## config.mk

```make
export PLATFORM = ihp-sg13g2
export DESIGN_NAME = pong_engine_mp
export DESIGN_NICKNAME = d
export VERILOG_FILES = /design/src/rtl/pong_engine_mp.sv
export SDC_FILE = /design/constraint.sdc
export NUM_CORES = 1
export LEC_CHECK = 0
export ABC_CLOCK_PERIOD_IN_PS = 2330
export BUFFER_PORTS_ARGS = -buffer_cell sg13g2_buf_2
export CAP_MARGIN = 5
export CORE_ASPECT_RATIO = 1.25
export CORE_MARGIN = 22
export CORE_UTILIZATION = 30
export CTS_CLUSTER_DIAMETER = 150
export DETAILED_ROUTE_END_ITERATION = 10
export PLACE_DENSITY = 0.43
export SLEW_MARGIN = 40
export SYNTH_ARGS = -nofsm -noshare
export SYNTH_HDL_FRONTEND = slang
export SYNTH_SLANG_ARGS = --single-unit
```

## constraint.sdc

```tcl
create_clock -name clk -period 2.33 [get_ports clk]
set_input_delay 0.233 -clock clk [delete_from_list [all_inputs] [get_ports clk]]
set_output_delay 0.233 -clock clk [all_outputs]
set_load 0.03 [all_outputs]
```

## src/rtl/pong_engine_mp.sv

```systemverilog
// Frame-stepped Pong game engine: paddle/ball kinematics, scoring, serve delay
// and win detection, publishing registered coordinates for a separate renderer.
module pong_engine_mp #(
    parameter int COORD_W      = 11,
    parameter int FIELD_TOP    = 165,
    parameter int FIELD_BOT    = 434,
    parameter int FIELD_LEFT   = 215,
    parameter int FIELD_RIGHT  = 584,
    parameter int BALL_SIZE    = 20,
    parameter int PADDLE_LEN   = 48,
    parameter int BALL_STEP    = 5,
    parameter int PADDLE_STEP  = 5,
    parameter int SCORE_W      = 6,
    parameter int WIN_SCORE    = 7,
    parameter int SERVE_FRAMES = 60
) (
    input  logic               clk,
    input  logic               rst,
    input  logic               frame_tick,
    input  logic               play,
    input  logic               p1_up,
    input  logic               p1_dn,
    input  logic               p2_up,
    input  logic               p2_dn,
    output logic [COORD_W-1:0] ball_x,
    output logic [COORD_W-1:0] ball_y,
    output logic [COORD_W-1:0] p1_y,
    output logic [COORD_W-1:0] p2_y,
    output logic [SCORE_W-1:0] score_p1,
    output logic [SCORE_W-1:0] score_p2,
    output logic [2:0]         state,
    output logic [1:0]         winner
);

    localparam int BX0   = (FIELD_LEFT + FIELD_RIGHT + 1 - BALL_SIZE) / 2;
    localparam int BY0   = (FIELD_TOP + FIELD_BOT + 1 - BALL_SIZE) / 2;
    localparam int PY0   = (FIELD_TOP + FIELD_BOT + 1 - PADDLE_LEN) / 2;
    localparam int PYMAX = FIELD_BOT - PADDLE_LEN + 1;
    localparam int BXMAX = FIELD_RIGHT - BALL_SIZE + 1;
    localparam int BYMAX = FIELD_BOT - BALL_SIZE + 1;
    localparam int SW    = COORD_W + 2;
    localparam int CNT_W = (SERVE_FRAMES > 2) ? $clog2(SERVE_FRAMES) : 1;

    typedef logic signed [SW-1:0] sc_t;

    localparam sc_t TOP_S    = sc_t'(FIELD_TOP);
    localparam sc_t LEFT_S   = sc_t'(FIELD_LEFT);
    localparam sc_t PYMAX_S  = sc_t'(PYMAX);
    localparam sc_t BXMAX_S  = sc_t'(BXMAX);
    localparam sc_t BYMAX_S  = sc_t'(BYMAX);
    localparam sc_t BSTEP_S  = sc_t'(BALL_STEP);
    localparam sc_t PSTEP_S  = sc_t'(PADDLE_STEP);
    localparam sc_t PLEN_M1  = sc_t'(PADDLE_LEN - 1);
    localparam sc_t BSIZE_M1 = sc_t'(BALL_SIZE - 1);

    typedef enum logic [2:0] {
        S_IDLE     = 3'd0,
        S_SERVE    = 3'd1,
        S_PLAY     = 3'd2,
        S_POINT    = 3'd3,
        S_GAMEOVER = 3'd4
    } state_t;

    state_t             state_q;
    logic               vx_neg;
    logic               vy_neg;
    logic               p2_scored;
    logic [CNT_W-1:0]   serve_cnt;

    sc_t                nx;
    sc_t                ny;
    logic [COORD_W-1:0] bx_nxt;
    logic [COORD_W-1:0] by_nxt;
    logic               vx_neg_nxt;
    logic               vy_neg_nxt;
    logic               miss;
    logic [COORD_W-1:0] p1_nxt;
    logic [COORD_W-1:0] p2_nxt;
    logic [SCORE_W-1:0] s1_inc;
    logic [SCORE_W-1:0] s2_inc;

    function automatic sc_t ext(input logic [COORD_W-1:0] v);
        return sc_t'({2'b00, v});
    endfunction

    function automatic logic [COORD_W-1:0] move_paddle(input logic [COORD_W-1:0] y,
                                                      input logic up, input logic dn);
        sc_t t;
        t = ext(y);
        if (up && !dn) begin
            t = t - PSTEP_S;
            if (t < TOP_S) t = TOP_S;
        end else if (dn && !up) begin
            t = t + PSTEP_S;
            if (t > PYMAX_S) t = PYMAX_S;
        end
        return t[COORD_W-1:0];
    endfunction

    function automatic logic overlaps(input logic [COORD_W-1:0] by, input logic [COORD_W-1:0] py);
        return (ext(by) <= ext(py) + PLEN_M1) && (ext(py) <= ext(by) + BSIZE_M1);
    endfunction

    // Candidate next-frame kinematics, all based on the pre-tick positions.
    always_comb begin
        p1_nxt = move_paddle(p1_y, p1_up, p1_dn);
        p2_nxt = move_paddle(p2_y, p2_up, p2_dn);

        ny         = vy_neg ? ext(ball_y) - BSTEP_S : ext(ball_y) + BSTEP_S;
        by_nxt     = ny[COORD_W-1:0];
        vy_neg_nxt = vy_neg;
        if (ny <= TOP_S) begin
            by_nxt     = TOP_S[COORD_W-1:0];
            vy_neg_nxt = 1'b0;
        end else if (ny >= BYMAX_S) begin
            by_nxt     = BYMAX_S[COORD_W-1:0];
            vy_neg_nxt = 1'b1;
        end

        nx         = vx_neg ? ext(ball_x) - BSTEP_S : ext(ball_x) + BSTEP_S;
        bx_nxt     = nx[COORD_W-1:0];
        vx_neg_nxt = vx_neg;
        miss       = 1'b0;
        if (vx_neg && nx <= LEFT_S) begin
            if (overlaps(ball_y, p1_y)) begin
                bx_nxt     = LEFT_S[COORD_W-1:0];
                vx_neg_nxt = 1'b0;
            end else begin
                bx_nxt = ball_x;
                miss   = 1'b1;
            end
        end else if (!vx_neg && nx >= BXMAX_S) begin
            if (overlaps(ball_y, p2_y)) begin
                bx_nxt     = BXMAX_S[COORD_W-1:0];
                vx_neg_nxt = 1'b1;
            end else begin
                bx_nxt = ball_x;
                miss   = 1'b1;
            end
        end

        s1_inc = score_p1 + 1'b1;
        s2_inc = score_p2 + 1'b1;
    end

    always_ff @(posedge clk) begin
        if (!rst) begin
            state_q   <= S_IDLE;
            ball_x    <= COORD_W'(BX0);
            ball_y    <= COORD_W'(BY0);
            p1_y      <= COORD_W'(PY0);
            p2_y      <= COORD_W'(PY0);
            score_p1  <= '0;
            score_p2  <= '0;
            winner    <= 2'b00;
            vx_neg    <= 1'b0;
            vy_neg    <= 1'b0;
            p2_scored <= 1'b0;
            serve_cnt <= '0;
        end else begin
            case (state_q)
                S_IDLE: begin
                    if (play) begin
                        score_p1  <= '0;
                        score_p2  <= '0;
                        winner    <= 2'b00;
                        serve_cnt <= '0;
                        state_q   <= S_SERVE;
                    end
                end
                S_SERVE: begin
                    if (play && frame_tick) begin
                        p1_y <= p1_nxt;
                        p2_y <= p2_nxt;
                        if (serve_cnt == CNT_W'(SERVE_FRAMES - 1)) begin
                            serve_cnt <= '0;
                            state_q   <= S_PLAY;
                        end else begin
                            serve_cnt <= serve_cnt + 1'b1;
                        end
                    end
                end
                S_PLAY: begin
                    if (play && frame_tick) begin
                        p1_y   <= p1_nxt;
                        p2_y   <= p2_nxt;
                        ball_y <= by_nxt;
                        vy_neg <= vy_neg_nxt;
                        ball_x <= bx_nxt;
                        if (miss) begin
                            // A miss while travelling left means P1 conceded.
                            p2_scored <= vx_neg;
                            state_q   <= S_POINT;
                        end else begin
                            vx_neg <= vx_neg_nxt;
                        end
                    end
                end
                S_POINT: begin
                    ball_x    <= COORD_W'(BX0);
                    ball_y    <= COORD_W'(BY0);
                    vx_neg    <= p2_scored;
                    serve_cnt <= '0;
                    if (p2_scored) begin
                        score_p2 <= s2_inc;
                        if (s2_inc == SCORE_W'(WIN_SCORE)) begin
                            winner  <= 2'b10;
                            state_q <= S_GAMEOVER;
                        end else begin
                            state_q <= S_SERVE;
                        end
                    end else begin
                        score_p1 <= s1_inc;
                        if (s1_inc == SCORE_W'(WIN_SCORE)) begin
                            winner  <= 2'b01;
                            state_q <= S_GAMEOVER;
                        end else begin
                            state_q <= S_SERVE;
                        end
                    end
                end
                S_GAMEOVER: begin
                    if (!play) state_q <= S_IDLE;
                end
                default: state_q <= S_IDLE;
            endcase
        end
    end

    assign state = state_q;

endmodule

```

==> Implementation_results.wiki, run 1 <==
{| class="wikitable"
! Metric !! Value
|-
| Routed length on Metal2 || 17.97 mm
|-
| Effective utilization at floorplan || 30.19%
|-
| Sinks on the clock net || 68
|-
| Post-Syn Area per Cell || 11.95 um^2
|-
| Maximum level of the CTS H-tree || 4
|-
| # rows || 59
|-
| Post-CTS clock slew at the launch and capture registers of the worst setup and hold paths || 30 ps
|-
| Post-Layout Inst Area || 13930 um^2
|-
| Worst hold slack || 172.8 ps
|-
| Normalized max-slew margin || 84.60%
|-
| Number of cells in the design after placement || 1151
|-
| Worst-case setup margin in the final layout || 206.5 ps
|-
| Via-per-instance ratio || 6.372
|-
| Unique masters post-synth || 34
|-
| Insertion delay to the later sink of the worst-skew pair || 300 ps
|-
| Max-fanout violation count || 1
|-
| Crit start category || flop
|-
| Part of the Yosys area used for sequential elements || 27.64%
|-
| Commonest cells after routing, fill and taps aside || sg13g2_o21ai_1 (122), sg13g2_buf_1 (111), sg13g2_nor2_1 (98)
|-
| Gate power share || 5.3%
|-
| Top sig layer || Metal4
|-
| Max rail drop VDD || 8.665 mV
|-
| Final-stage net count || 1182
|-
| Final RePlAce weighted congestion || 0.4874
|-
| Max Clk Rate || 470.9 MHz
|-
| Routed wire length || 32.63 mm
|-
| # Max-Cap Violations || 0
|-
| Status || complete, but fails checks
|-
| Via count || 7544
|-
| Power density over the cells || 232.7 nW/um^2
|-
| Yosys reg bits || 68
|-
| Post-Synthesis Cell Area || 12050 um^2
|-
| Worst-path fanout max || 8
|-
| Number of cells produced by synthesis || 1009
|-
| Area of the die || 59870 um^2
|-
| Root buffer selected by CTS || sg13g2_buf_8
|-
| Internal power of the cells || 2.654 mW
|-
| Net switching power || 585.1 uW
|-
| Aggregate global-route resource usage || 7.228%
|-
| Kind of critical path || flop to flop
|-
| Sum of Metal4 wire segment lengths after detailed routing || 1.188 mm
|-
| Relative contribution of sequential cells to total power || 48.2%
|-
| Height of the die || 268.1 um
|-
| Worst Tran Pin Value || 386.2 ps
|-
| Maximum number of pins on one net before global-route repair || 17
|-
| Detailed Routing Iterations Pass 1 || 5
|-
| Remaining antenna violation count after routing || 0
|-
| First-pass GRT wire length || 50.46 mm
|-
| Number of global-route vias before repair || 7476
|-
| Setup repair after global routing missed its margin || no
|-
| Worst endpoint data arrival time || 2280 ps
|-
| Clock skew after layout || 9.948 ps
|-
| Fin cells || 1184
|-
| Final setup fails || 0
|-
| Floorplan Core Area || 39930 um^2
|-
| Clock tree from TritonCTS || done
|-
| Fraction of final layout cells with drive strength greater than 1 || 8.193%
|-
| Worst Setup End Kind || flop
|-
| Count of inserted antenna diode cells || 0
|-
| Number of tap cells inserted || 0
|-
| # hold bufs at CTS || 0
|-
| Horizontal extent of the die || 223.3 um
|-
| Number of top-level pins || 69
|-
| Total DRC errors in the routed layout || 0
|-
| Cell leakage power || 1649 nW
|-
| Inserted Clock Buffers || 17
|-
| Final cycle utilization of the critical path || 91.14%
|-
| GRT Residual Overflow || 0
|-
| Warnings from Yosys || 1
|-
| Class of the most critical hold timing path || input pin to flop
|-
| Count of input and output buffers || 66
|-
| Minimum period implied by the final worst setup slack || 2123 ps
|-
| Sw Share || 18.05%
|-
| Pre-CTS setup slack || 96.17 ps
|-
| Final Max Slew Viols || 0
|-
| Metal3 Wirelength || 13.47 mm
|-
| Clock share of power || 46.5%
|-
| Data required time of the worst path || 2490 ps
|-
| Setup TNS || 0 ps
|-
| DP Wirelength || 26.23 mm
|-
| DP Area || 13050 um^2
|-
| Initial antenna violation count || 0
|-
| Detail-routed net length per standard cell || 27.56 um
|-
| First DRT Iteration DRCs || 390
|-
| Main synth FF type || sg13g2_dfrbpq_1
|-
| Maximum number of buffers from clock root to sink || 2
|-
| Synth-to-Final Area Change || 15.53%
|-
| Most common cell after layout, fill and taps aside || sg13g2_o21ai_1
|-
| Violations in the final reports || fanout limit
|-
| Hold Vio Cnt, Final || 0
|}
[cells in the mapped netlist (all sizes together), types with 4 or more instances]
cell type  instances  area share, %
a22oi             34            3.1
xnor2             17            2.0
or4                4           0.48
inv               48            2.2
and3               7           0.74
xor2              10            1.2
and4               6           0.72
a21o              16            1.7
nor3              42            3.2
o21ai            122            9.2
or2               12           0.90
nor4               8           0.72
dfrbpq            68             28
nor2              98            5.9
nand3             47            3.5
buf              108            7.8
a21oi             99            7.5
and2              25            1.9
mux2               5           0.75
nand2b            39            2.9
a221oi            29            3.5
or3                7           0.74
nor2b             23            1.7
nand3b            17            1.8
nand4             25            2.3
nand2             90            5.4
[flip-flops by register name, summed over array words and instances, names as in the netlist, 2 cells and up]
signal and cells:
ball_x 11, p1_y 11, p2_y 11, ball_y 9, score_p1 6, score_p2 6, serve_cnt 6, state 3
winner 2
[final cells by class]
| class | count | area, um^2 |
|---|---|---|
| clock inverters | 12 | 65.32 |
| clock buffers | 17 | 749.3 |
| flip-flops and latches | 68 | 3331 |
| multi-input cells | 783 | 7510 |
| repair buffers | 186 | 1501 |
| tie cells | 70 | 508.0 |
| inverters | 48 | 263.1 |
| fillers | 2802 | 26000 |
[stage by stage]
| step | total power [mW] | utilization (%) |
|---|---|---|
| 3_3_place_gp | 1.744 | 32.68 |
| 3_5_place_dp | 1.742 | 32.68 |
| 4_1_cts | 3.279 | 34.72 |
| 2_1_floorplan | 1.690 | - |
| 5_1_grt | 3.357 | 34.88 |
| 6_report | 3.241 | 34.88 |
[cell families after synthesis]
kind of cell              after synthesis  synth area share [%]
AOI/OAI and AO/OA                     300                 24.96
buffers and inverters                 156                 10.01
and+or+nand+nor                       450                 32.95
muxes                                   6                 1.069
DFF                                    68                 27.64
xor gates and xnor gates               27                 3.251
other                                   2                0.1204
[routing by layer]
metal	global-route usage, %	vias up
Metal1	-	3838
Metal2	19.31	3496
Metal3	10.62	210
Metal4	0	0
Metal5	0	-
[worst max-delay path, cell delays in order, from the launching register on]
cell and delay, ps:
sg13g2_dfrbpq_1 210, sg13g2_buf_2 130, sg13g2_nand2b_1 110, sg13g2_a221oi_1 170
sg13g2_nand3b_1 110, sg13g2_nand3b_1 120, sg13g2_a221oi_1 250, sg13g2_nor2_1 80
sg13g2_or4_1 260, sg13g2_a221oi_1 200, sg13g2_buf_2 170, sg13g2_o21ai_1 60
sg13g2_a221oi_1 110
[worst paths after layout]
| check | start | end | slack, ps | cells past startpoint |
|---|---|---|---|---|
| min reg2reg | winner[0]$_SDFFE_PN0P_ | winner[0]$_SDFFE_PN0P_ | 310 | 2 |
| max reg2reg | ball_y[1]$_SDFFE_PN1P_ | ball_x[5]$_SDFFE_PN0P_ | 210 | 12 |
| max | ball_y[1]$_SDFFE_PN1P_ | ball_x[5]$_SDFFE_PN0P_ | 210 | 12 |
| min | play | state[1]$_SDFFE_PN0P_ | 170 | 3 |
[power groups by stage]
stage / logic [mW] / registers, mW / clock network [mW]
after floorplan: 0.113 / 1.58 / 0
after global placement: 0.167 / 1.58 / 0
after detailed placement: 0.165 / 1.58 / 0
after CTS: 0.166 / 1.56 / 1.55
after global routing: 0.193 / 1.56 / 1.60
final: 0.171 / 1.56 / 1.51
[what timing repair did]
item	4_1_cts	5_1_grt
setup buffers	0	4
gates resized for setup	0	8
setup endpoints to repair	0	8
(Power assumes the default switching activity.)
==> run 2: changes to the inputs <==
CORE_UTILIZATION = 40   (was 30)
GPL_ROUTABILITY_DRIVEN = 0   (was default)
PLACE_DENSITY = 0.55   (was 0.43)
RECOVER_POWER = 100   (was default)
==> Implementation_results.wiki, run 2 (synthesis results as in run 1) <==
{| class="wikitable"
! Metric !! Value
|-
| Ordered list of cells on the worst path || and2_1 -> a21oi_2 -> buf_8 -> o21ai_1 -> nand4_1 -> and3_1 -> a221oi_1 -> o21ai_1 -> buf_4 -> a221oi_1 -> buf_1 -> o21ai_1 -> a221oi_1 (was buf_2 -> nand2b_1 -> a221oi_1 -> nand3b_1 -> nand3b_1 -> a221oi_1 -> nor2_1 -> or4_1 -> a221oi_1 -> buf_2 -> o21ai_1 -> a221oi_1)
|-
| Worst endpoint data arrival time || 2270 ps (was 2280 ps)
|-
| Synth-to-Final Area Change || 13.47% (was 15.53%)
|-
| Largest stage delay, worst path || 260 ps (about the same)
|-
| Number of tap cells inserted || 0 (unchanged)
|-
| Detailed Routing Iterations Pass 1 || 4 (was 5)
|-
| Final setup fails || 0 (unchanged)
|-
| DP Area || 12930 um^2 (was 13050 um^2)
|-
| Data required time of the worst path || 2490 ps (about the same)
|-
| Crit start category || flop (unchanged)
|-
| DP Wirelength || 23.25 mm (was 26.23 mm)
|-
| Height of the die || 238.1 um (was 268.1 um)
|-
| Floorplan Core Area || 29890 um^2 (was 39930 um^2)
|-
| Root buffer selected by CTS || sg13g2_buf_8 (unchanged)
|-
| Total design power || 3.239 mW (was 3.241 mW)
|-
| Critical hold path startpoint || play (unchanged)
|-
| Count of inserted antenna diode cells || 0 (unchanged)
|-
| Max Clk Rate || 475.0 MHz (was 470.9 MHz)
|-
| Final cycle utilization of the critical path || 90.35% (was 91.14%)
|-
| Insertion delay to the later sink of the worst-skew pair || 300 ps (about the same)
|-
| Horizontal extent of the die || 199.3 um (was 223.3 um)
|-
| Area taken by flip-flops and latches || 3333 um^2 (was 3331 um^2)
|-
| # rows || 51 (was 59)
|-
| Area of combinational cells with multiple inputs || 7513 um^2 (was 7510 um^2)
|-
| First DRT Iteration DRCs || 475 (was 390)
|-
| Max rail drop VDD || 18.95 mV (was 8.665 mV)
|-
| Normalized max-slew margin || 83.70% (was 84.60%)
|-
| Fillers || 1984 (was 2802)
|-
| Cell type of the slowest stage on the worst timing path || sg13g2_dfrbpq_1 (was sg13g2_or4_1)
|-
| Violations in the final reports || fanout limit (unchanged)
|-
| Maximum number of buffers from clock root to sink || 2 (unchanged)
|-
| Setup repair after global routing missed its margin || no (unchanged)
|-
| Fraction of final layout cells with drive strength greater than 1 || 3.353% (was 8.193%)
|-
| Sinks on the clock net || 68 (unchanged)
|-
| Beginning of the critical path || ball_y[2]$_SDFFE_PN0P_ (was ball_y[1]$_SDFFE_PN1P_)
|-
| Depth of the worst register-to-register path || 13 (was 12)
|-
| Area of the die || 47450 um^2 (was 59870 um^2)
|-
| Clock tree from TritonCTS || done (unchanged)
|-
| Launch instance of the worst register-to-register path || ball_y[2]$_SDFFE_PN0P_ (was ball_y[1]$_SDFFE_PN1P_)
|-
| Maximum level of the CTS H-tree || 4 (unchanged)
|-
| Effective utilization at floorplan || 40.33% (was 30.19%)
|-
| Class of the most critical hold timing path || input pin to flop (unchanged)
|-
| Hold depth || 3 (unchanged)
|-
| Via-per-instance ratio || 6.396 (was 6.372)
|-
| First-pass GRT wire length || 45.96 mm (was 50.46 mm)
|-
| Initial antenna violation count || 0 (unchanged)
|-
| Final-stage net count || 1161 (was 1182)
|-
| Clock skew after layout || 4.942 ps (was 9.948 ps)
|-
| Largest regs || ball_x x11, p1_y x11, p2_y x11 (unchanged)
|-
| Kind of critical path || flop to flop (unchanged)
|-
| Worst Setup End Kind || flop (unchanged)
|-
| Total DRC errors in the routed layout || 0 (unchanged)
|-
| Final Max Slew Viols || 0 (unchanged)
|-
| Minimum period implied by the final worst setup slack || 2105 ps (was 2123 ps)
|-
| # Max-Cap Violations || 0 (unchanged)
|-
| Detail-routed net length per standard cell || 25.33 um (was 27.56 um)
|-
| Commonest cells after routing, fill and taps aside || sg13g2_buf_1 (148), sg13g2_o21ai_1 (122), sg13g2_nor2_1 (98) (was sg13g2_o21ai_1 (122), sg13g2_buf_1 (111), sg13g2_nor2_1 (98))
|-
| Most common cell after layout, fill and taps aside || sg13g2_buf_1 (was sg13g2_o21ai_1)
|-
| Hold Vio Cnt, Final || 0 (unchanged)
|-
| GRT Residual Overflow || 0 (unchanged)
|-
| Cell leakage power || 1044 nW (was 1649 nW)
|-
| Setup TNS || 0 ps (unchanged)
|-
| Post-CTS clock slew at the launch and capture registers of the worst setup and hold paths || 30 ps (about the same)
|-
| Via count || 7439 (was 7544)
|-
| Worst Tran Pin Value || 408.7 ps (was 386.2 ps)
|-
| Aggregate global-route resource usage || 8.297% (was 7.228%)
|-
| Max-fanout violation count || 1 (unchanged)
|-
| Inserted Clock Buffers || 17 (unchanged)
|-
| Count of input and output buffers || 66 (unchanged)
|-
| Remaining antenna violation count after routing || 0 (unchanged)
|-
| Routed wire length || 29.45 mm (was 32.63 mm)
|-
| Maximum number of pins on one net before global-route repair || 17 (unchanged)
|-
| Number of top-level pins || 69 (unchanged)
|-
| Power density over the cells || 236.8 nW/um^2 (was 232.7 nW/um^2)
|-
| Worst-path fanout max || 7 (was 8)
|-
| Post-Layout Inst Area || 13680 um^2 (was 13930 um^2)
|-
| Status || complete, but fails checks (unchanged)
|-
| Number of global-route vias before repair || 7084 (was 7476)
|-
| Post-Route Utilization || 45.77% (was 34.88%)
|}
## run 2: final timing paths
kind,slack [ps],end
worst max register to register,220,ball_x[5]$_SDFFE_PN0P_
worst min register to register,310,winner[1]$_SDFFE_PN0P_
worst max-delay path,220,ball_x[5]$_SDFFE_PN0P_
worst min-delay path,150,state[1]$_SDFFE_PN0P_
## run 2: cell type report
class,count,share of cell area [%]
clock inverters,12,0.4775
tie cells,70,3.714
inverters,48,1.910
clock buffers,17,5.478
flip-flops and latches,68,24.37
multi-input cells,783,54.93
repair buffers,165,9.126
## run 2: timing repair
action,in CTS,in global routing
setup buffers,0,2
setup endpoints to repair,0,10
gates resized for setup,0,6
hold buffers,0,0
## run 2: per-layer routing
layer	vias up	wire length (um)	GRT usage, %
Metal1	3807	-	-
Metal2	3449	16290	22.15
Metal3	183	12160	12.08
Metal4	0	997	0
Metal5	-	0	0
## run 2: critical path: cells and delay by family, from the launching register on
kind	cells	cell delay [ps]
AO/OA/AOI/OAI	7	810
flip-flops	1	260
buffers and inverters	3	370
AND/OR/NAND/NOR	3	510
## run 2: report_power, final
| part | switching (mW) | internal, mW |
|---|---|---|
| Sequential | 0.00496 | 1.56 |
| Clock | 0.467 | 1.04 |
| Combinational | 0.114 | 0.0520 |
## run 2: through the flow
| stage | hold slack (ps) | std cells | setup WS (ps) |
|---|---|---|---|
| after floorplan | 298.4 | 1077 | 253.5 |
| after global placement | 303.5 | 1132 | 207.3 |
| after detailed placement | 307.8 | 1132 | 157.9 |
| after CTS | 139.0 | 1161 | 132.9 |
| after global routing | 145.8 | 1163 | 0.9897 |
| final | 149.8 | 1163 | 224.8 |
==> run 3: changes to the inputs <==
CORE_ASPECT_RATIO = default   (was 1.25)
==> Implementation_results.wiki, run 3 (synthesis results as in run 1) <==
{| class="wikitable"
! Metric !! Value
|-
| Status || complete, but fails checks (unchanged)
|-
| Violations in the final reports || fanout limit (unchanged)
|-
| Beginning of the critical path || p2_y[1]$_SDFFE_PN0P_ (was ball_y[2]$_SDFFE_PN0P_)
|-
| Most common cell after layout, fill and taps aside || sg13g2_buf_1 (unchanged)
|-
| Worst-path fanout max || 8 (was 7)
|-
| Number of tap cells inserted || 0 (unchanged)
|-
| Number of top-level pins || 69 (unchanged)
|-
| Max Clk Rate || 455.0 MHz (was 475.0 MHz)
|-
| Height of the die || 217.6 um (was 238.1 um)
|-
| Fillers || 1899 (was 1984)
|-
| Fraction of final layout cells with drive strength greater than 1 || 4.400% (was 3.353%)
|-
| Capture point of the critical path || ball_x[5]$_SDFFE_PN0P_ (unchanged)
|-
| Launch instance of the worst register-to-register path || p2_y[1]$_SDFFE_PN0P_ (was ball_y[2]$_SDFFE_PN0P_)
|-
| Insertion delay to the later sink of the worst-skew pair || 300 ps (about the same)
|-
| Largest regs || ball_x x11, p1_y x11, p2_y x11 (unchanged)
|-
| Data required time of the worst path || 2490 ps (about the same)
|-
| Normalized max-slew margin || 84.36% (was 83.70%)
|-
| GRT Residual Overflow || 0 (unchanged)
|-
| Aggregate global-route resource usage || 8.159% (was 8.297%)
|-
| Routed wire length || 29.07 mm (was 29.45 mm)
|-
| Total DRC errors in the routed layout || 0 (unchanged)
|-
| Endpoint of the lowest-slack register-to-register path || ball_x[5]$_SDFFE_PN0P_ (unchanged)
|-
| DP Wirelength || 22.90 mm (was 23.25 mm)
|-
| Worst-case setup margin in the final layout || 132.0 ps (was 224.8 ps)
|-
| Hold Vio Cnt, Final || 0 (unchanged)
|-
| Area of combinational cells with multiple inputs || 7519 um^2 (was 7513 um^2)
|-
| First-pass GRT wire length || 45.63 mm (was 45.96 mm)
|-
| Inserted Clock Buffers || 17 (unchanged)
|-
| CP delay by family, top || compound AO/OA/AOI/OAI gates (unchanged)
|-
| Maximum number of buffers from clock root to sink || 2 (unchanged)
|-
| Final cycle utilization of the critical path || 94.34% (was 90.35%)
|-
| Max-fanout violation count || 1 (unchanged)
|-
| # Max-Cap Violations || 0 (unchanged)
|-
| Detailed Routing Iterations Pass 1 || 5 (was 4)
|-
| Area of the die || 47350 um^2 (was 47450 um^2)
|-
| Crit start category || flop (unchanged)
|-
| Initial antenna violation count || 0 (unchanged)
|-
| Clock tree from TritonCTS || done (unchanged)
|-
| Maximum level of the CTS H-tree || 4 (unchanged)
|-
| Stages on worst setup path || 12 (was 13)
|-
| Worst endpoint data arrival time || 2360 ps (was 2270 ps)
|-
| Depth of the worst register-to-register path || 12 (was 13)
|-
| Area taken by flip-flops and latches || 3331 um^2 (was 3333 um^2)
|-
| Setup repair after global routing missed its margin || yes (was no)
|-
| Worst Setup End Kind || flop (unchanged)
|-
| Count of input and output buffers || 66 (unchanged)
|-
| Sinks on the clock net || 68 (unchanged)
|-
| Minimum period implied by the final worst setup slack || 2198 ps (was 2105 ps)
|-
| Ordered list of cells on the worst path || buf_2 -> inv_1 -> a221oi_1 -> nand3b_1 -> nand3b_1 -> a221oi_1 -> nor2_1 -> or4_1 -> a221oi_1 -> buf_2 -> o21ai_1 -> a221oi_1 (was and2_1 -> a21oi_2 -> buf_8 -> o21ai_1 -> nand4_1 -> and3_1 -> a221oi_1 -> o21ai_1 -> buf_4 -> a221oi_1 -> buf_1 -> o21ai_1 -> a221oi_1)
|-
| Via-per-instance ratio || 6.352 (was 6.396)
|-
| Top cell by count, worst path || sg13g2_a221oi_1
|-
| Via count || 7362 (was 7439)
|-
| First DRT Iteration DRCs || 347 (was 475)
|-
| Maximum number of pins on one net before global-route repair || 17 (unchanged)
|-
| Detail-routed net length per standard cell || 25.09 um (was 25.33 um)
|-
| Floorplan Core Area || 29470 um^2 (was 29890 um^2)
|-
| Count of inserted antenna diode cells || 0 (unchanged)
|-
| Number of global-route vias before repair || 7237 (was 7084)
|-
| Power density over the cells || 236.4 nW/um^2 (was 236.8 nW/um^2)
|-
| Effective utilization at floorplan || 40.90% (was 40.33%)
|-
| Class of the most critical hold timing path || input pin to flop (unchanged)
|-
| Final setup fails || 0 (unchanged)
|-
| Cell type of the slowest stage on the worst timing path || sg13g2_dfrbpq_1 (unchanged)
|-
| Clock skew after layout || 4.633 ps (was 4.942 ps)
|-
| # rows || 45 (was 51)
|-
| Register-to-register setup slack || 130 ps (was 220 ps)
|-
| Pre-CTS setup slack || 129.0 ps (was 157.9 ps)
|-
| Kind of critical path || flop to flop (unchanged)
|-
| Synth-to-Final Area Change || 13.28% (was 13.47%)
|-
| Max rail drop VDD || 32.74 mV (was 18.95 mV)
|-
| Remaining antenna violation count after routing || 0 (unchanged)
|-
| Number of buffers and inverters on the critical path || 3 (unchanged)
|-
| Final Max Slew Viols || 0 (unchanged)
|-
| Final-stage net count || 1157 (was 1161)
|-
| Commonest cells after routing, fill and taps aside || sg13g2_buf_1 (132), sg13g2_o21ai_1 (122), sg13g2_nor2_1 (98) (was sg13g2_buf_1 (148), sg13g2_o21ai_1 (122), sg13g2_nor2_1 (98))
|-
| Cell leakage power || 1030 nW (was 1044 nW)
|-
| Worst Tran Pin Value || 392.2 ps (was 408.7 ps)
|-
| Worst hold slack || 168.7 ps (was 149.8 ps)
|-
| Post-CTS clock slew at the launch and capture registers of the worst setup and hold paths || 30 ps (about the same)
|-
| Root buffer selected by CTS || sg13g2_buf_8 (unchanged)
|-
| Largest stage delay, worst path || 270 ps (was 260 ps)
|-
| Horizontal extent of the die || 217.6 um (was 199.3 um)
|}
run 3: cell type report:
cell class	count	area share (%)
inverters	48	1.913
clock buffers	17	5.488
repair buffers	161	8.942
tie cells	70	3.720
flip-flops and latches	68	24.40
clock inverters	12	0.4783
multi-input cells	783	55.06
run 3: per-stage QoR:
step	instance area, um^2	setup TNS (ps)	total power [mW]	cells	util [%]
2_1_floorplan	12550	0	1.690	1077	-
3_3_place_gp	12890	0	1.734	1129	43.72
3_5_place_dp	12890	0	1.733	1129	43.72
4_1_cts	13700	0	3.258	1158	46.49
5_1_grt	13660	-46.01	3.342	1159	46.33
6_report	13660	0	3.228	1159	46.33
run 3: routing by layer:
layer | wire length (um) | up-vias | part of all wire (%) | track usage, %
Metal5 | 0 | - | 0 | 0
Metal4 | 935 | 0 | 3.2 | 0
Metal3 | 13930 | 176 | 48 | 14.24
Metal1 | - | 3791 | - | -
Metal2 | 14210 | 3395 | 49 | 18.85
run 3: worst min-delay path by stage:
stage | start | endpoint | cells past startpoint
after floorplan | serve_cnt[5]$_SDFFE_PN0P_ | serve_cnt[5]$_SDFFE_PN0P_ | 2
after global routing | play | state[1]$_SDFFE_PN0P_ | 3
after detailed placement | winner[0]$_SDFFE_PN0P_ | winner[0]$_SDFFE_PN0P_ | 2
after CTS | play | state[1]$_SDFFE_PN0P_ | 3
after global placement | winner[0]$_SDFFE_PN0P_ | winner[0]$_SDFFE_PN0P_ | 2
final | play | state[1]$_SDFFE_PN0P_ | 3
run 3: power by group:
part	switching (mW)	total [mW]	internal [mW]
registers	0.00555	1.56	1.56
clock network	0.462	1.51	1.04
logic	0.111	0.161	0.0495
run 3: worst min-delay path, stage by stage:
cell	delay [ps]
sg13g2_buf_2	80
sg13g2_nand4_1	60
sg13g2_a21oi_1	60
run 3: repair_timing:
item,CTS,global route
resized for setup,0,4
setup buffers,0,1
endpoints found under the setup margin,0,8
hold buffers,0,0
